**config.mk**
```make
export PLATFORM = ihp-sg13g2
export DESIGN_NAME = ooo_dispatch_ctrl
export DESIGN_NICKNAME = d
export VERILOG_FILES = /design/src/rtl/ooo_dispatch_ctrl.sv
export SDC_FILE = /design/constraint.sdc
export NUM_CORES = 1
export LEC_CHECK = 0
export ABC_AREA = 1
export ABC_CLOCK_PERIOD_IN_PS = 3110
export BUFFER_PORTS_ARGS = -buffer_cell sg13g2_buf_4
export CAP_MARGIN = 10
export CORE_ASPECT_RATIO = 0.7
export CORE_MARGIN = 25
export CORE_UTILIZATION = 60
export DETAILED_ROUTE_END_ITERATION = 8
export HOLD_SLACK_MARGIN = 0.06
export PLACE_DENSITY_LB_ADDON = 0.15
export REMOVE_ABC_BUFFERS = 1
export SLEW_MARGIN = 30
export SYNTH_ARGS = -nofsm -noshare
export SYNTH_HDL_FRONTEND = slang
export SYNTH_HIERARCHICAL = 1
export SYNTH_SLANG_ARGS = --single-unit
```
**constraint.sdc**
```tcl
create_clock -name clk -period 3.11 [get_ports clk]
set_input_delay 0.311 -clock clk [delete_from_list [all_inputs] [get_ports clk]]
set_output_delay 0.311 -clock clk [all_outputs]
set_load 0.03 [all_outputs]
```
**src/rtl/ooo_dispatch_ctrl.sv**
```systemverilog
// In-order WIDTH-lane dispatch controller: ROB index allocation, per-preg ready scoreboard, FU steering.
// Defining DISPATCH_PERF_EN adds the perf_stall_cnt output (saturating count of ROB-space stall cycles).

module ooo_dispatch_ctrl_chk #(
    parameter int WIDTH     = 2,
    parameter int ROB_DEPTH = 16,
    parameter int RW        = 4,
    parameter int CW        = 2
) (
    input  logic             clk,
    input  logic             reset,
    input  logic [WIDTH-1:0] in_valid,
    input  logic [CW-1:0]    commit_cnt,
    input  logic [RW:0]      rob_free
);
    logic [WIDTH-1:0] valid_plus1_s;

    assign valid_plus1_s = in_valid + WIDTH'(1);

    // Valid lanes must form a contiguous run starting at lane 0.
    a_contig: assert property (@(posedge clk) disable iff (reset)
        ((in_valid & valid_plus1_s) == {WIDTH{1'b0}}));

    // Retirement can never exceed what is currently allocated.
    a_commit: assert property (@(posedge clk) disable iff (reset)
        (int'(commit_cnt) <= (ROB_DEPTH - int'(rob_free))));
endmodule

module ooo_dispatch_ctrl #(
    parameter int WIDTH     = 2,
    parameter int PREGS     = 64,
    parameter int ROB_DEPTH = 16,
    parameter int NUM_ALU   = 2,
    parameter int WB_PORTS  = 2,
    localparam int PRW   = $clog2(PREGS),
    localparam int RW    = $clog2(ROB_DEPTH),
    localparam int FW    = $clog2(NUM_ALU + 1),
    localparam int CW    = $clog2(WIDTH + 1),
    localparam int FREEW = RW + 1
) (
    input  logic                    clk,
    input  logic                    reset,
    input  logic [WIDTH-1:0]        in_valid,
    input  logic [WIDTH*PRW-1:0]    in_rd,
    input  logic [WIDTH*PRW-1:0]    in_rs1,
    input  logic [WIDTH*PRW-1:0]    in_rs2,
    input  logic [WIDTH-1:0]        in_writes_rd,
    input  logic [WIDTH-1:0]        in_uses_imm,
    input  logic [WIDTH-1:0]        in_is_mem,
    output logic                    in_ready,
    output logic [WIDTH-1:0]        out_valid,
    output logic [WIDTH*RW-1:0]     out_rob_idx,
    output logic [WIDTH*FW-1:0]     out_fu,
    output logic [WIDTH-1:0]        out_src1_rdy,
    output logic [WIDTH-1:0]        out_src2_rdy,
    input  logic [WB_PORTS-1:0]     wb_valid,
    input  logic [WB_PORTS*PRW-1:0] wb_preg,
    input  logic [CW-1:0]           commit_cnt,
    input  logic                    flush,
    output logic [RW:0]             rob_free
`ifdef DISPATCH_PERF_EN
    ,
    output logic [31:0]             perf_stall_cnt
`endif
);
    logic [RW-1:0]       head_r;
    logic [RW-1:0]       tail_r;
    logic [FREEW-1:0]    rob_free_r;
    logic [FW-1:0]       alu_ptr_r;
    logic [PREGS-1:0]    sb_r;
    logic [WIDTH-1:0]    out_valid_r;
    logic [WIDTH*RW-1:0] out_rob_idx_r;
    logic [WIDTH*FW-1:0] out_fu_r;
    logic [WIDTH-1:0]    out_src1_rdy_r;
    logic [WIDTH-1:0]    out_src2_rdy_r;

    logic [CW-1:0]       n_s;
    logic [CW-1:0]       alu_cnt_s;
    logic                in_ready_s;
    logic [PREGS-1:0]    wake_s;
    logic [PREGS-1:0]    sb_next_s;
    logic [WIDTH*RW-1:0] rob_idx_s;
    logic [WIDTH*FW-1:0] fu_s;
    logic [WIDTH-1:0]    src1_rdy_s;
    logic [WIDTH-1:0]    src2_rdy_s;
    logic                dep1_s;
    logic                dep2_s;
    logic [FREEW-1:0]    rob_free_next_s;
    logic [FW-1:0]       alu_ptr_next_s;

    // Wakeup vector: every preg named by a valid writeback port this cycle.
    always_comb begin
        wake_s = {PREGS{1'b0}};
        for (int k = 0; k < WB_PORTS; k++) begin
            wake_s[wb_preg[k*PRW +: PRW]] = wake_s[wb_preg[k*PRW +: PRW]] | wb_valid[k];
        end
    end

    // Group decode: lane count, ROB indices, FU ids and source readiness.
    always_comb begin
        n_s        = {CW{1'b0}};
        alu_cnt_s  = {CW{1'b0}};
        rob_idx_s  = {(WIDTH*RW){1'b0}};
        fu_s       = {(WIDTH*FW){1'b0}};
        src1_rdy_s = {WIDTH{1'b0}};
        src2_rdy_s = {WIDTH{1'b0}};
        dep1_s     = 1'b0;
        dep2_s     = 1'b0;
        for (int i = 0; i < WIDTH; i++) begin
            n_s = n_s + CW'(in_valid[i]);
            rob_idx_s[i*RW +: RW] = tail_r + RW'(i);
            if (!in_valid[i]) begin
                fu_s[i*FW +: FW] = {FW{1'b0}};
            end else if (in_is_mem[i]) begin
                fu_s[i*FW +: FW] = FW'(NUM_ALU);
            end else begin
                fu_s[i*FW +: FW] = FW'((int'(alu_ptr_r) + int'(alu_cnt_s)) % NUM_ALU);
                alu_cnt_s = alu_cnt_s + CW'(1);
            end
            // An older lane of the same group producing this source hides the scoreboard bit.
            dep1_s = 1'b0;
            dep2_s = 1'b0;
            for (int j = 0; j < i; j++) begin
                dep1_s = dep1_s | (in_valid[j] & in_writes_rd[j] &
                                   (in_rd[j*PRW +: PRW] == in_rs1[i*PRW +: PRW]));
                dep2_s = dep2_s | (in_valid[j] & in_writes_rd[j] &
                                   (in_rd[j*PRW +: PRW] == in_rs2[i*PRW +: PRW]));
            end
            src1_rdy_s[i] = (in_rs1[i*PRW +: PRW] == {PRW{1'b0}}) |
                            (~dep1_s & (sb_r[in_rs1[i*PRW +: PRW]] | wake_s[in_rs1[i*PRW +: PRW]]));
            src2_rdy_s[i] = in_uses_imm[i] | (in_rs2[i*PRW +: PRW] == {PRW{1'b0}}) |
                            (~dep2_s & (sb_r[in_rs2[i*PRW +: PRW]] | wake_s[in_rs2[i*PRW +: PRW]]));
        end
        in_ready_s      = !flush && (int'(rob_free_r) >= int'(n_s));
        alu_ptr_next_s  = FW'((int'(alu_ptr_r) + int'(alu_cnt_s)) % NUM_ALU);
        rob_free_next_s = FREEW'(int'(rob_free_r) - (in_ready_s ? int'(n_s) : 0) + int'(commit_cnt));
    end

    // Scoreboard next state: wakeups set, accepted destinations clear (clear wins), preg 0 pinned ready.
    always_comb begin
        sb_next_s = sb_r | wake_s;
        for (int i = 0; i < WIDTH; i++) begin
            sb_next_s[in_rd[i*PRW +: PRW]] = sb_next_s[in_rd[i*PRW +: PRW]] &
                                             ~(in_ready_s & in_valid[i] & in_writes_rd[i]);
        end
        sb_next_s[0] = 1'b1;
    end

    // ROB pointers, free count, ALU pointer, scoreboard and registered dispatch outputs.
    always_ff @(posedge clk) begin
        if (reset) begin
            head_r         <= {RW{1'b0}};
            tail_r         <= {RW{1'b0}};
            rob_free_r     <= FREEW'(ROB_DEPTH);
            alu_ptr_r      <= {FW{1'b0}};
            sb_r           <= {PREGS{1'b1}};
            out_valid_r    <= {WIDTH{1'b0}};
            out_rob_idx_r  <= {(WIDTH*RW){1'b0}};
            out_fu_r       <= {(WIDTH*FW){1'b0}};
            out_src1_rdy_r <= {WIDTH{1'b0}};
            out_src2_rdy_r <= {WIDTH{1'b0}};
        end else if (flush) begin
            tail_r         <= head_r;
            rob_free_r     <= FREEW'(ROB_DEPTH);
            sb_r           <= {PREGS{1'b1}};
            out_valid_r    <= {WIDTH{1'b0}};
            out_rob_idx_r  <= {(WIDTH*RW){1'b0}};
            out_fu_r       <= {(WIDTH*FW){1'b0}};
            out_src1_rdy_r <= {WIDTH{1'b0}};
            out_src2_rdy_r <= {WIDTH{1'b0}};
        end else begin
            head_r     <= head_r + RW'(commit_cnt);
            rob_free_r <= rob_free_next_s;
            sb_r       <= sb_next_s;
            if (in_ready_s) begin
                tail_r         <= tail_r + RW'(n_s);
                alu_ptr_r      <= alu_ptr_next_s;
                out_valid_r    <= in_valid;
                out_rob_idx_r  <= rob_idx_s;
                out_fu_r       <= fu_s;
                out_src1_rdy_r <= src1_rdy_s & in_valid;
                out_src2_rdy_r <= src2_rdy_s & in_valid;
            end else begin
                out_valid_r    <= {WIDTH{1'b0}};
                out_rob_idx_r  <= {(WIDTH*RW){1'b0}};
                out_fu_r       <= {(WIDTH*FW){1'b0}};
                out_src1_rdy_r <= {WIDTH{1'b0}};
                out_src2_rdy_r <= {WIDTH{1'b0}};
            end
        end
    end

`ifdef DISPATCH_PERF_EN
    logic [31:0] perf_stall_cnt_r;

    // Saturating count of cycles where a non-empty group waits for ROB space.
    always_ff @(posedge clk) begin
        if (reset) begin
            perf_stall_cnt_r <= 32'd0;
        end else if ((n_s != {CW{1'b0}}) && !in_ready_s && !flush &&
                     (perf_stall_cnt_r != 32'hFFFF_FFFF)) begin
            perf_stall_cnt_r <= perf_stall_cnt_r + 32'd1;
        end else begin
            perf_stall_cnt_r <= perf_stall_cnt_r;
        end
    end

    assign perf_stall_cnt = perf_stall_cnt_r;
`endif

    assign in_ready     = in_ready_s;
    assign out_valid    = out_valid_r;
    assign out_rob_idx  = out_rob_idx_r;
    assign out_fu       = out_fu_r;
    assign out_src1_rdy = out_src1_rdy_r;
    assign out_src2_rdy = out_src2_rdy_r;
    assign rob_free     = rob_free_r;

    ooo_dispatch_ctrl_chk #(
        .WIDTH     (WIDTH),
        .ROB_DEPTH (ROB_DEPTH),
        .RW        (RW),
        .CW        (CW)
    ) u_chk (
        .clk        (clk),
        .reset      (reset),
        .in_valid   (in_valid),
        .commit_cnt (commit_cnt),
        .rob_free   (rob_free_r)
    );
endmodule

```
**ihp-sg13g2_excerpts/config.mk**
```make
# From ihp-sg13g2/config.mk (excerpt)
# The design's config.mk overrides what is set with ?=.
export DONT_USE_CELLS += \
sg13g2_lgcp_1 \
sg13g2_sighold \
sg13g2_slgcp_1 \
sg13g2_dfrbp_2
export IO_PLACER_V ?= Metal2
export IO_PLACER_H ?= Metal3
export MIN_ROUTING_LAYER    ?= Metal2
export MAX_ROUTING_LAYER    ?= Metal5
```
**ihp-sg13g2_excerpts/tech.lef**
```lef
# From ihp-sg13g2/lef/sg13g2_tech.lef (excerpt)
LAYER Metal1
  TYPE ROUTING ;
  DIRECTION HORIZONTAL ;
  PITCH 0.42 ;
  WIDTH 0.16 ;
END Metal1
LAYER Metal2
  TYPE ROUTING ;
  DIRECTION VERTICAL ;
  PITCH 0.48 ;
  WIDTH 0.20 ;
END Metal2
LAYER Metal3
  TYPE ROUTING ;
  DIRECTION HORIZONTAL ;
  PITCH 0.42 ;
  WIDTH 0.20 ;
END Metal3
LAYER Metal4
  TYPE ROUTING ;
  DIRECTION VERTICAL ;
  PITCH 0.48 ;
  WIDTH 0.20 ;
END Metal4
LAYER Metal5
  TYPE ROUTING ;
  DIRECTION HORIZONTAL ;
  PITCH 0.42 ;
  WIDTH 0.20 ;
END Metal5
# From ihp-sg13g2/lef/sg13g2_stdcell.lef (excerpt)
SITE CoreSite
  CLASS CORE ;
  SIZE 0.48 BY 3.78 ;
END CoreSite
```
**ihp-sg13g2_excerpts/setRC.tcl**
```tcl
# From ihp-sg13g2/setRC.tcl (excerpt)
# Resistance in kohm and capacitance in pF, per um of wire. Final timing uses extracted values instead.
set_layer_rc -layer Metal2 -resistance 2.53519E-03 -capacitance 1.69121E-04
set_layer_rc -layer Metal3 -resistance 1.54329E-03 -capacitance 1.82832E-04
set_layer_rc -layer Metal4 -resistance 6.31424E-04 -capacitance 1.66454E-04
set_layer_rc -layer Metal5 -resistance 6.84051E-04 -capacitance 8.57431E-05
set_wire_rc -signal -resistance 2.07259E-03 -capacitance 1.73072E-04
set_wire_rc -clock -resistance 2.48603E-03 -capacitance 1.44812E-04
```
**ihp-sg13g2_excerpts/cells.lib**
```liberty
/* Excerpt of the cell library that the flow read, with its values unchanged. It holds, for a
   selection of cell families, the type with the most total area after synthesis of the first run.
   It also covers part of the worst setup path after synthesis of the first run. Delay tables are
   given for some arcs of that path, cut to the rows and columns near its slews and loads.
   Everything else is left out. */
/* ihp-sg13g2/lib/sg13g2_stdcell_typ_1p20V_25C.lib */
library (sg13g2_stdcell_typ_1p20V_25C) {
  delay_model : table_lookup;
  capacitive_load_unit (1,pf);
  leakage_power_unit : "1pW";
  time_unit : "1ns";
  voltage_unit : "1V";
  nom_temperature : 25;
  nom_voltage : 1.2;
  operating_conditions (sg13g2_stdcell_typ_1p20V_25C) {
    process : 1;
    temperature : 25;
    voltage : 1.2;
  }
  lu_table_template (TIMING_DELAY_7x7ds1) {
    variable_1 : input_net_transition;
    variable_2 : total_output_net_capacitance;
  }
  cell (sg13g2_buf_16) {
    area : 45.36;
    pin (X) {
      direction : "output";
      function : "A";
      max_capacitance : 4.8;
      timing () {
        related_pin : "A";
        timing_sense : positive_unate;
        timing_type : combinational;
        cell_rise (TIMING_DELAY_7x7ds1) {
          index_1 ("0.0186, 0.0966");
          index_2 ("0.001, 0.3744");
          values ( \
            "0.0559696, 0.129942", \
            "0.09361, 0.168776" \
          );
        }
      }
    }
    pin (A) {
      direction : "input";
      capacitance : 0.0170499;
      rise_capacitance : 0.0173358;
      fall_capacitance : 0.016764;
    }
  }
  cell (sg13g2_dfrbpq_1) {
    area : 48.9888;
    cell_leakage_power : 510.516;
    pin (Q) {
      direction : "output";
      function : "IQ";
      max_capacitance : 0.3;
    }
    pin (CLK) {
      direction : "input";
      capacitance : 0.00276968;
      rise_capacitance : 0.00296935;
      fall_capacitance : 0.00253673;
    }
    pin (D) {
      direction : "input";
      capacitance : 0.00141962;
      rise_capacitance : 0.00140953;
      fall_capacitance : 0.00142972;
    }
    pin (RESET_B) {
      direction : "input";
      capacitance : 0.00508666;
      rise_capacitance : 0.00509659;
      fall_capacitance : 0.00507838;
    }
    ff (IQ,IQN) {
      clear : "RESET_B'";
      clocked_on : "CLK";
      next_state : "D";
    }
  }
  cell (sg13g2_inv_8) {
    area : 18.144;
    pin (Y) {
      direction : "output";
      function : "!(A)";
      max_capacitance : 2.4;
      timing () {
        related_pin : "A";
        timing_sense : negative_unate;
        timing_type : combinational;
        cell_fall (TIMING_DELAY_7x7ds1) {
          index_1 ("0.0186, 0.0966");
          index_2 ("0.001, 0.1872");
          values ( \
            "0.0159371, 0.0723144", \
            "0.0310848, 0.117886" \
          );
        }
      }
    }
    pin (A) {
      direction : "input";
      capacitance : 0.0224507;
      rise_capacitance : 0.0228521;
      fall_capacitance : 0.0220493;
    }
  }
  cell (sg13g2_nand2_2) {
    area : 10.8864;
    pin (Y) {
      direction : "output";
      function : "!(A*B)";
      max_capacitance : 0.6;
      timing () {
        related_pin : "B";
        timing_sense : negative_unate;
        timing_type : combinational;
        cell_fall (TIMING_DELAY_7x7ds1) {
          index_1 ("0.0186, 0.0966");
          index_2 ("0.001, 0.0468");
          values ( \
            "0.0335398, 0.133185", \
            "0.0573555, 0.170153" \
          );
        }
      }
    }
    pin (A) {
      direction : "input";
      capacitance : 0.00559162;
      rise_capacitance : 0.00568422;
      fall_capacitance : 0.00549903;
    }
    pin (B) {
      direction : "input";
      capacitance : 0.00571313;
      rise_capacitance : 0.00595231;
      fall_capacitance : 0.00547395;
    }
  }
  cell (sg13g2_nand3_1) {
    area : 9.072;
    cell_leakage_power : 87.1848;
    pin (Y) {
      direction : "output";
      function : "!(A*B*C)";
      max_capacitance : 0.3;
      timing () {
        related_pin : "C";
        timing_sense : negative_unate;
        timing_type : combinational;
        cell_rise (TIMING_DELAY_7x7ds1) {
          index_1 ("0.0186, 0.0966");
          index_2 ("0.001, 0.0234");
          values ( \
            "0.0313866, 0.0958941", \
            "0.0617536, 0.139592" \
          );
        }
      }
    }
    pin (A) {
      direction : "input";
      capacitance : 0.00287977;
      rise_capacitance : 0.00291574;
      fall_capacitance : 0.0028438;
    }
    pin (B) {
      direction : "input";
      capacitance : 0.00300949;
      rise_capacitance : 0.00311491;
      fall_capacitance : 0.00290407;
    }
    pin (C) {
      direction : "input";
      capacitance : 0.00297917;
      rise_capacitance : 0.00310025;
      fall_capacitance : 0.00285809;
    }
  }
  cell (sg13g2_nor2_1) {
    area : 7.2576;
    cell_leakage_power : 82.9235;
    pin (Y) {
      direction : "output";
      function : "!(A+B)";
      max_capacitance : 0.3;
    }
    pin (A) {
      direction : "input";
      capacitance : 0.00304068;
      rise_capacitance : 0.00301218;
      fall_capacitance : 0.00306918;
    }
    pin (B) {
      direction : "input";
      capacitance : 0.00291906;
      rise_capacitance : 0.00299277;
      fall_capacitance : 0.00284534;
    }
  }
  cell (sg13g2_nor2_2) {
    area : 10.8864;
    pin (Y) {
      direction : "output";
      function : "!(A+B)";
      max_capacitance : 0.3;
      timing () {
        related_pin : "B";
        timing_sense : negative_unate;
        timing_type : combinational;
        cell_rise (TIMING_DELAY_7x7ds1) {
          index_1 ("0.0186, 0.0966");
          index_2 ("0.001, 0.0234");
          values ( \
            "0.0310609, 0.0993172", \
            "0.0515849, 0.133242" \
          );
        }
      }
    }
    pin (A) {
      direction : "input";
      capacitance : 0.00580332;
      rise_capacitance : 0.0057576;
      fall_capacitance : 0.00584904;
    }
    pin (B) {
      direction : "input";
      capacitance : 0.00560432;
      rise_capacitance : 0.00575112;
      fall_capacitance : 0.00545751;
    }
  }
}
```
# Use of the excerpt's cells after synthesis of the first run
# synth_cells_by_type
cell_type,n,area_um2
dfrbpq_1,95,4653.9
nand3_1,368,3338.5
nor2_1,417,3026.4
nand2_2,216,2351.5
buf_16,17,771.1
nor2_2,54,587.9
inv_8,7,127.0
types not in the excerpt (31),1669,14397.5
all cells,2843,29253.8

# Cell delays on the worst setup path before layout of the first run
# Ideal clock, no wire load.
# synth_launch
kind,input-to-reg
port_arrival_ns,0.3110
# synth_arcs
cell_type,arc,edge_in_out,input_slew_ns,fanout,output_load_pF,cell_delay_ns,out_arrival_ns
buf_16,A to X,rise to rise,0.0000,5,0.0432,0.0553,0.3663
inv_8,A to Y,rise to fall,0.0239,4,0.0193,0.0227,0.3890
nor2b_2,B_N to Y,fall to fall,0.0148,1,0.0084,0.0779,0.4669
buf_8,A to X,fall to fall,0.0308,7,0.0339,0.0805,0.5474
buf_16,A to X,fall to fall,0.0286,10,0.0285,0.0728,0.6202
nand3_1,C to Y,fall to rise,0.0217,1,0.0060,0.0470,0.6671
nand2_2,B to Y,rise to fall,0.0443,1,0.0055,0.0515,0.7186
nor2_2,B to Y,fall to rise,0.0338,1,0.0057,0.0499,0.7685
nand2_2,A to Y,rise to fall,0.0441,1,0.0055,0.0452,0.8137
nand2_2,A to Y,fall to rise,0.0340,1,0.0031,0.0274,0.8410
nand3_1,C to Y,rise to fall,0.0238,1,0.0055,0.0859,0.9269
nor2_2,B to Y,fall to rise,0.0700,1,0.0057,0.0607,0.9876
[17 not listed],-,-,-,-,-,-,-
nand3_1,A to Y,fall to rise,0.0377,1,0.0057,0.0457,2.0939
nand2_2,A to Y,rise to fall,0.0533,1,0.0058,0.0487,2.1426
nor2_2,A to Y,fall to rise,0.0385,1,0.0060,0.0605,2.2031
nand2_2,B to Y,rise to fall,0.0454,1,0.0055,0.0520,2.2551
nand2_2,A to Y,fall to rise,0.0338,1,0.0060,0.0317,2.2868
nand2_2,B to Y,rise to fall,0.0348,1,0.0058,0.0493,2.3361
nor2_2,A to Y,fall to rise,0.0329,1,0.0060,0.0588,2.3949
nand2_2,B to Y,rise to fall,0.0448,1,0.0168,0.0774,2.4722
buf_16,A to X,fall to fall,0.0647,9,0.1091,0.1045,2.5767
buf_16,A to X,fall to fall,0.0374,10,0.0284,0.0770,2.6537
nand3_1,A to Y,fall to rise,0.0220,1,0.0057,0.0401,2.6938
nand2_2,A to Y,rise to fall,0.0479,1,0.0014,0.0366,2.7304
# synth_capture
arrival_ns,2.7304
required_time_ns,2.9910
slack_ns,0.2606

==> metrics.cfg, run 1 <==
[routing]
drc_errors = 0
metal3_length_mm = 46.4
vias_per_cell = 6.65
vias = 22600
initialDrtViolationCount = 3198
wl_metal4_mm = 12.1
drt_wl_total_mm = 101
wl_metal2_mm = 38.4
wl_per_cell_um = 29.7
firstDrtPassIters = 5
final_antenna_net_count = 0

[floorplan]
start_util_pct = 61.3
nWellTaps = 0
fp.dieW_um = 314
die_h_um = 235
io_pins = 87
rows = 48
dieArea_um2 = 73700
core_um2 = 47700

[worst_setup_path]
worst_path_most_repeated_cell = nand2_2
path_class = in2reg
required_ns = 3.29
arrival_ns = 3.48
cp-start-kind = input pin
cp_max_fo = 8
slowest_stage = nor2_2
endpoint_kind = register
crit_path_max_incr_delay_ns = 0.21

[logic_synthesis]
synth_compound_area_share_pct = 17.7
synth_cells = 2843
syn_area_um2 = 29300
synthMuxAreaShare_pct = 0
yosys_warnings = 3
synth_comb_area_leader = simple AND/OR/NAND/NOR gates
synth_xor_area_share_pct = 0.695
ys_ff_latch = 95
syn_area_per_cell_um2 = 10.3
ys_seq_area_share_pct = 15.9
synth-simple-area-share_pct = 49.7
synth.distinct_cells = 38

[sta]
tightest_slew_ns = 0.869
finClkSkew_ns = 0.00967
max_freq_mhz = 303
layout_min_cycle_time_ns = 3.30
maxSlewHeadroom_pct = 65.3
setup_violations = 63
hold_viol = 0
hold_ws_ns = 0.168
min_period_over_period_pct = 106
rsz0062_at_grt = yes
drv_slew = 0
setup_ws_ns = -0.188
drv_fanout = 1

[placed_design]
io_buffers = 86
dpl_cell_area_um2 = 32600
post-dp-hpwl_mm = 85.1
place_ws_ns = -0.499
gp_congestion = 0.764

[clock_tree]
insertion_delay_ns = 0.30
cts_buffers = 17
clk_pin_slew_ns = 0.03
cts_tree = built
h-tree-depth = 4
clock_path_buffers = 2
cts_sinks = 95
root_buffer = buf_8
hold_buffers = 0

[global_routing]
grt_max_degree = 17
grt_pass1_wl_mm = 148
track_usage_pct = 17.5
antenna_found_initial = 0
gr-total-overflow = 0
first_global_vias = 20300

[finish]
final_core_util_pct = 71.9
layout_commonest_cell = buf_1
stdcell_area_um2 = 34300
areaGrowthSynthToFinish_pct = 17.3
drive_gt1_share_pct = 15.9
multi_input_area_um2 = 20100
fillCellCount = 2554
seqCellArea_um2 = 4650
nets = 3464
mostFrequentLayoutCells = buf_1 (502), nand2_1 (419), nor2_1 (396)
antenna_cells = 0

[power_and_ir_drop]
totalPowerFinal_mw = 3.91
power.density_nw_per_um2 = 114
irDropWorstVdd_mv = 2.08
leakagePower_nw = 1010

[worst_hold_path]
hold_path_class = in2reg

[run_status]
failed_checks = fanout limit, setup timing
status = finished, violations left

[run]
maxCapViolations = 0

path summary, 6_finish.rpt:
path                              startpoint             end  slack [ns]  depth (start not counted)
worst max register to register   rob_free[2]        sb_r[46]        0.68                         21
worst min-delay path            in_is_mem[1]       out_fu[3]        0.17                          2
worst min register to register     tail_r[1]  out_rob_idx[5]        0.32                          2
worst max-delay path              wb_preg[2]        sb_r[46]       -0.19                         42
sequential cells by signal, summed over array words and instances (netlist names):
name,flops
sb_r,63
out_rob_idx,8
rob_free,5
head_r,4
out_fu,4
tail_r,4
out_src1_rdy,2
out_src2_rdy,2
out_valid,2
alu_ptr_r,1
cell usage after synthesis:
cell           number  area (µm²)
and2_1             10        90.7
nand2_1           442        3210
nor2b_1             6        54.4
or2_1              16         145
nor2_1            417        3030
inv_2              10        72.6
xor2_1              4        58.1
nand3_1           368        3340
buf_8              29         684
inv_8               7         127
buf_2              18         163
nor2_2             54         588
dfrbpq_1           95        4650
or3_1               1        12.7
nand3b_1           57         724
dlygate4sd2_1       5        72.6
buf_16             17         771
or4_1               1        14.5
buf_4              21         305
nor3_1             62         562
nor2b_2             1        12.7
nor4_1              1        10.9
a21oi_1           210        1910
o21ai_1           251        2280
nand2b_2            1        14.5
xnor2_1            10         145
nand2_2           216        2350
nand4_1            10         109
inv_4              14         152
buf_1             133         965
a22oi_1            41         445
and3_1              3        38.1
tiehi               1        7.26
a21o_1              7        88.9
nand2b_1           13         118
inv_1             253        1380
a221oi_1           31         450
nor3_2              7         114
where the power goes:
group	internal, mW	switching, mW
registers	1.57	0.0158
logic	0.435	0.746
clock network	0.770	0.369
total	2.78	1.13
what timing repair did:
action,in CTS,in global routing
setup buffers,36,24
resized for setup,28,66
endpoints found under the setup margin,63,67
pin swaps,18,39
endpoints found under the hold margin,0,0
area by class of cell:
cell class	count	share of cell area [%]
timing repair buffer	668	18.6
inverter	284	5.09
clock inverter	1	0.0159
multi-input combinational	2240	58.5
sequential	95	13.6
clock buffer	17	2.18
tie	95	2.01
kinds of logic (layout without fill, tap and decap cells):
kind of cell	after synthesis	in the layout
buffers and inverters	507	970
XOR/XNOR	14	14
other	1	95
flip-flops	95	95
AO/OA/AOI/OAI	540	540
AND/OR/NAND/NOR	1686	1686
per-layer routing:
layer,part of all wire (%),track usage (%)
Metal2,38,36.7
Metal4,12,2.17
Metal3,46,30.2
Metal5,4.1,1.49
per-stage QoR:
| step | cells | setup TNS [ns] |
|---|---|---|
| floorplan | 2714 | -61.35 |
| global placement | 3329 | -23.49 |
| detailed placement | 3329 | -29.35 |
| CTS | 3383 | -0.0162 |
| global route | 3400 | -15.44 |
| finish | 3400 | -9.98 |
worst max-delay path: cells and delay by family:
| family | cells | cell delay, ns |
|---|---|---|
| AOI/OAI and AO/OA | 1 | 0.11 |
| buffers and inverters | 11 | 1.06 |
| and+or+nand+nor | 30 | 1.97 |
Note: power is estimated with default switching activity, not from simulation.
==> run 2, diff against run 1 <==
--- a/config.mk
+++ b/config.mk
@@ -6,12 +6,12 @@
 export NUM_CORES = 1
 export LEC_CHECK = 0
 export ABC_AREA = 1
-export ABC_CLOCK_PERIOD_IN_PS = 3110
+export ABC_CLOCK_PERIOD_IN_PS = 2800
 export BUFFER_PORTS_ARGS = -buffer_cell sg13g2_buf_4
 export CAP_MARGIN = 10
 export CORE_ASPECT_RATIO = 0.7
 export CORE_MARGIN = 25
-export CORE_UTILIZATION = 60
+export CORE_UTILIZATION = 59
 export DETAILED_ROUTE_END_ITERATION = 8
 export HOLD_SLACK_MARGIN = 0.06
 export PLACE_DENSITY_LB_ADDON = 0.15
==> constraint.sdc (replaced) <==
create_clock -name clk -period 2.8 [get_ports clk]
set_input_delay 0.28 -clock clk [delete_from_list [all_inputs] [get_ports clk]]
set_output_delay 0.28 -clock clk [all_outputs]
set_load 0.03 [all_outputs]
==> run 2 against run 1 <==
The flow still finishes with violations (fanout limit, setup timing). Global-route usage rose by 0.75 points. Via count rose by 6.3%. Routed wire length rose by 7.5%. Die area up 1.4%. Sequential cell count is the same. Non-clock buffer count increased by 239. Worst setup slack got worse by 0.43 ns. Critical endpoint is now sb_r[49]. Largest cell class unchanged. Highest routed layer unchanged.
==> metrics.cfg, run 2 (synthesis results as in run 1) <==
[global_routing]
track_usage_pct = 18.2
antenna_found_initial = 0
grt_max_degree = 17
gr-total-overflow = 0
first_global_vias = 21600
grt_pass1_wl_mm = 156

[routing]
wl_metal4_mm = 15.5
wl_per_cell_um = 29.8
drc_errors = 0
vias_per_cell = 6.60
vias = 24000
drt_wl_total_mm = 108
initialDrtViolationCount = 3288
wl_metal2_mm = 40.3
final_antenna_net_count = 0
metal3_length_mm = 46.6
firstDrtPassIters = 6

[floorplan]
io_pins = 87
start_util_pct = 60.7
nWellTaps = 0
fp.dieW_um = 316
dieArea_um2 = 74700
core_um2 = 48200
rows = 48
die_h_um = 236

[worst_setup_path]
ff2ff_path_depth = 27
crit_path_max_incr_delay_ns = 0.18
path_buf_inv = 10
endpoint_kind = register
required_ns = 2.97
worst_path_most_repeated_cell = nand2_2
arrival_ns = 3.59
slowest_stage = nand3_1
regToRegSetupSlack_ns = 0.33
critPathTopFamily = simple AND/OR/NAND/NOR gates
cp-start-kind = input pin
cp_max_fo = 8
cp.depth = 42
r2r-start = sb_r[54]
path_class = in2reg
r2r-end = sb_r[49]

[sta]
max_freq_mhz = 293
finClkSkew_ns = 0.00793
fin_tns_setup_ns = -36.83
layout_min_cycle_time_ns = 3.42
hold_viol = 0
drv_fanout = 1
drv_slew = 0
rsz0062_at_grt = yes
min_period_over_period_pct = 122
setup_ws_ns = -0.617
tightest_slew_ns = 0.505
maxSlewHeadroom_pct = 79.9
setup_violations = 63

[power_and_ir_drop]
irDropWorstVdd_mv = 4.55
leakagePower_nw = 939
totalPowerFinal_mw = 4.41
power.density_nw_per_um2 = 121

[clock_tree]
cts_tree = built
cts_sinks = 95
insertion_delay_ns = 0.30
clk_pin_slew_ns = 0.03
h-tree-depth = 4
root_buffer = buf_8
hold_buffers = 0
cts_buffers = 17
clock_path_buffers = 2

[finish]
layout_commonest_cell = buf_1
areaGrowthSynthToFinish_pct = 24.8
nets = 3703
largest_reg_flops = 63
mostFrequentLayoutCells = buf_1 (702), nand2_1 (407), nor2_1 (398)
antenna_cells = 0
drive_gt1_share_pct = 16.3
top_register = sb_r

[run]
maxCapViolations = 0

[placed_design]
place_ws_ns = -1.05
post-dp-hpwl_mm = 88.1
gp_congestion = 0.755
io_buffers = 86

[run_status]
status = finished, violations left
failed_checks = fanout limit, setup timing

[worst_hold_path]
hold_path_class = in2reg
holdPathEnd = out_fu[3]
whs_path_depth = 2
hold_start = in_is_mem[1]

## run 2: cell types whose count changed in the layout (fill, tap and decap cells not counted), sizes merged
cell  before  now
buf      685  924
## run 2: timing repair
| action | CTS | global route |
|---|---|---|
| resized for setup | 62 | 73 |
| endpoints found under the setup margin | 67 | 67 |
| pin swaps | 37 | 79 |
| gates cloned | 0 | 0 |
| setup buffers | 52 | 68 |
## run 2: layout make-up
class,count,area [µm²]
Multi-Input combinational cell,2240,20100
Clock inverter,1,5.44
Fill cell,2422,11600
Clock buffer,17,749
Tie cell,95,689
Inverter,284,1770
Sequential cell,95,4650
Timing Repair Buffer,907,8520
## run 2: worst max path at each step
stage,from,to,slack [ns]
floorplan,wb_preg[8],sb_r[12],-1.25
global placement,wb_preg[3],sb_r[28],-0.92
detailed placement,wb_preg[3],sb_r[27],-1.05
CTS,wb_preg[1],sb_r[49],-0.35
global route,wb_preg[1],sb_r[49],-0.71
finish,wb_preg[1],sb_r[49],-0.62
## run 2: power breakdown
group	total [mW]	internal [mW]	switching (mW)
logic	1.38	0.525	0.859
clock network	1.27	0.855	0.411
registers	1.76	1.75	0.0172
total	4.41	3.13	1.29
## run 2: per-stage QoR
| step | instances | util [%] | area [µm²] | hold slack (ns) |
|---|---|---|---|---|
| final | 3639 | 75.8 | 36500 | 0.146 |
| after floorplan | 2714 | - | 27000 | 0.279 |
| after detailed placement | 3524 | 70.8 | 34100 | 0.304 |
| after CTS | 3590 | 74.4 | 35800 | 0.135 |
| after global routing | 3639 | 75.8 | 36500 | 0.138 |
| after global placement | 3524 | 70.8 | 34100 | 0.293 |
## run 2: routing by layer
layer   vias up  GRT usage (%)  part of all wire (%)
Metal4      431           2.71                    14
Metal5        -           2.09                   5.6
Metal3     2541           30.6                    43
Metal1    10900              -                     -
Metal2    10200           38.2                    37
==> run 3, diff against run 2 <==
--- a/config.mk
+++ b/config.mk
@@ -14,6 +14,7 @@
 export CORE_UTILIZATION = 59
 export DETAILED_ROUTE_END_ITERATION = 8
 export HOLD_SLACK_MARGIN = 0.06
+export MAX_ROUTING_LAYER = Metal4
 export PLACE_DENSITY_LB_ADDON = 0.15
 export REMOVE_ABC_BUFFERS = 1
 export SLEW_MARGIN = 30
==> run 3 against run 2 <==
The run still ends with fanout limit, setup timing unresolved. Clock skew about the same. Critical path depth unchanged. Fmax decreased by 0.15%. Cell area decreased by 0.84%. Hold slack got worse by 0.0016 ns. Largest cell class unchanged. Highest routed layer is now Metal4.
==> metrics.cfg, run 3 (synthesis results as in run 1) <==
[run]
maxCapViolations = 0

[finish]
nets = 3678
antenna_cells = 0
mostFrequentLayoutCells = buf_1 (681), nand2_1 (419), nor2_1 (405)
areaGrowthSynthToFinish_pct = 23.8
largest_reg_flops = 63
layout_commonest_cell = buf_1
top_register = sb_r
stdcell_area_um2 = 36200
stdcell_count = 3614
drive_gt1_share_pct = 15.9

[worst_setup_path]
cp-start-kind = input pin
required_ns = 2.98
path_buf_inv = 12
critPathTopFamily = simple AND/OR/NAND/NOR gates
endpoint_kind = register
arrival_ns = 3.61
ff2ff_path_depth = 26
crit_path_max_incr_delay_ns = 0.27
path_class = in2reg
slowest_stage = nor3_2
r2r-start = sb_r[27]
crit_path_start = wb_preg[3]
cp.depth = 42
cp_max_fo = 8
worst_path_most_repeated_cell = nand2_2

[power_and_ir_drop]
leakagePower_nw = 947
totalPowerFinal_mw = 4.44
switching_share_pct = 29.7
pwr-share-comb_pct = 31.6
power.internal_mw = 3.12
pwr-share-clk_pct = 28.7
power.density_nw_per_um2 = 123
irDropWorstVdd_mv = 3.22
power_frac_seq_pct = 39.7
p_sw_mw = 1.32

[clock_tree]
cts_buffers = 17
clock_path_buffers = 2
insertion_delay_ns = 0.30
root_buffer = buf_8
clk_pin_slew_ns = 0.03
hold_buffers = 0
cts_tree = built
h-tree-depth = 4
cts_sinks = 95

[run_status]
failed_checks = fanout limit, setup timing
status = finished, violations left

[routing]
vias_per_cell = 6.67
initialDrtViolationCount = 3508
vias = 24100
wl_per_cell_um = 30.8
firstDrtPassIters = 8
final_antenna_net_count = 0
drt_wl_total_mm = 111
drc_errors = 0

[floorplan]
start_util_pct = 60.7
rows = 48
io_pins = 87
nWellTaps = 0
core_um2 = 48200
fp.dieW_um = 316
die_h_um = 236
dieArea_um2 = 74700

[sta]
tightest_slew_ns = 0.635
rsz0062_at_grt = yes
max_freq_mhz = 292
drv_slew = 0
setup_ws_ns = -0.622
setup_violations = 65
min_period_over_period_pct = 122
drv_fanout = 1
maxSlewHeadroom_pct = 74.7
fin_tns_setup_ns = -35.36
layout_min_cycle_time_ns = 3.42
hold_viol = 0
finClkSkew_ns = 0.00793

[global_routing]
grt_pass1_wl_mm = 159
grt_util_metal3_pct = 34.1
antenna_found_initial = 0
grtUsagemetal2_pct = 39.7
gr-total-overflow = 0
first_global_vias = 21500
track_usage_pct = 25.9
use_metal4_pct = 1.69
grt_max_degree = 17
busiest_layer = Metal2

[worst_hold_path]
hold_path_class = in2reg
whs_path_depth = 2
hold_start = reset

[placed_design]
place_ws_ns = -0.966
post-dp-hpwl_mm = 91.8
io_buffers = 86
gp_congestion = 0.962
place_inst = 3546
dpl_cell_area_um2 = 34400

## run 3: cell count changes in the layout (fill, tap and decap cells not counted), moves of 7 or more
cell / delta
buf_1: -21
nand2_2: -12
inv_2: +7
nand2_1: +12
nor2_1: +7
buf_8: -7
nor2_2: -7
## run 3: final timing paths
path          endpoint  slack, ns
max           sb_r[48]      -0.62
min          head_r[1]       0.14
max reg2reg   sb_r[48]       0.33
min reg2reg  head_r[2]       0.31
## run 3: stage by stage
step | util, % | hold slack, ns
floorplan | - | 0.279
global placement | 71.3 | 0.295
detailed placement | 71.3 | 0.298
CTS | 74.1 | 0.119
global route | 75.2 | 0.113
finish | 75.2 | 0.144
## run 3: timing repair
item	in CTS	in global routing
setup buffers	27	25
setup endpoints to repair	63	67
pin swaps	30	51
endpoints found under the hold margin	0	0
resized for setup	41	58
## run 3: layer usage
layer | vias up | routed length, µm
Metal4 | 0 | 15500
Metal1 | 10800 | -
Metal3 | 2713 | 54700
Metal5 | - | 0
Metal2 | 10600 | 41000
## run 3: area by class of cell
cell class	instances	area [µm²]
inverters	284	1750
repair buffers	882	8300
flip-flops and latches	95	4650
multi-input cells	2240	20100
clock buffers	17	749
fillers	2457	12000
clock inverters	1	5.44
tie cells	95	689
## run 3: power groups by stage
stage,combinational (mW),clock [mW],sequential (mW)
2_1_floorplan,0.555,0,1.78
3_3_place_gp,1.14,0,1.78
3_5_place_dp,1.18,0,1.78
4_1_cts,1.27,1.29,1.76
5_1_grt,1.45,1.33,1.76
6_report,1.41,1.28,1.76
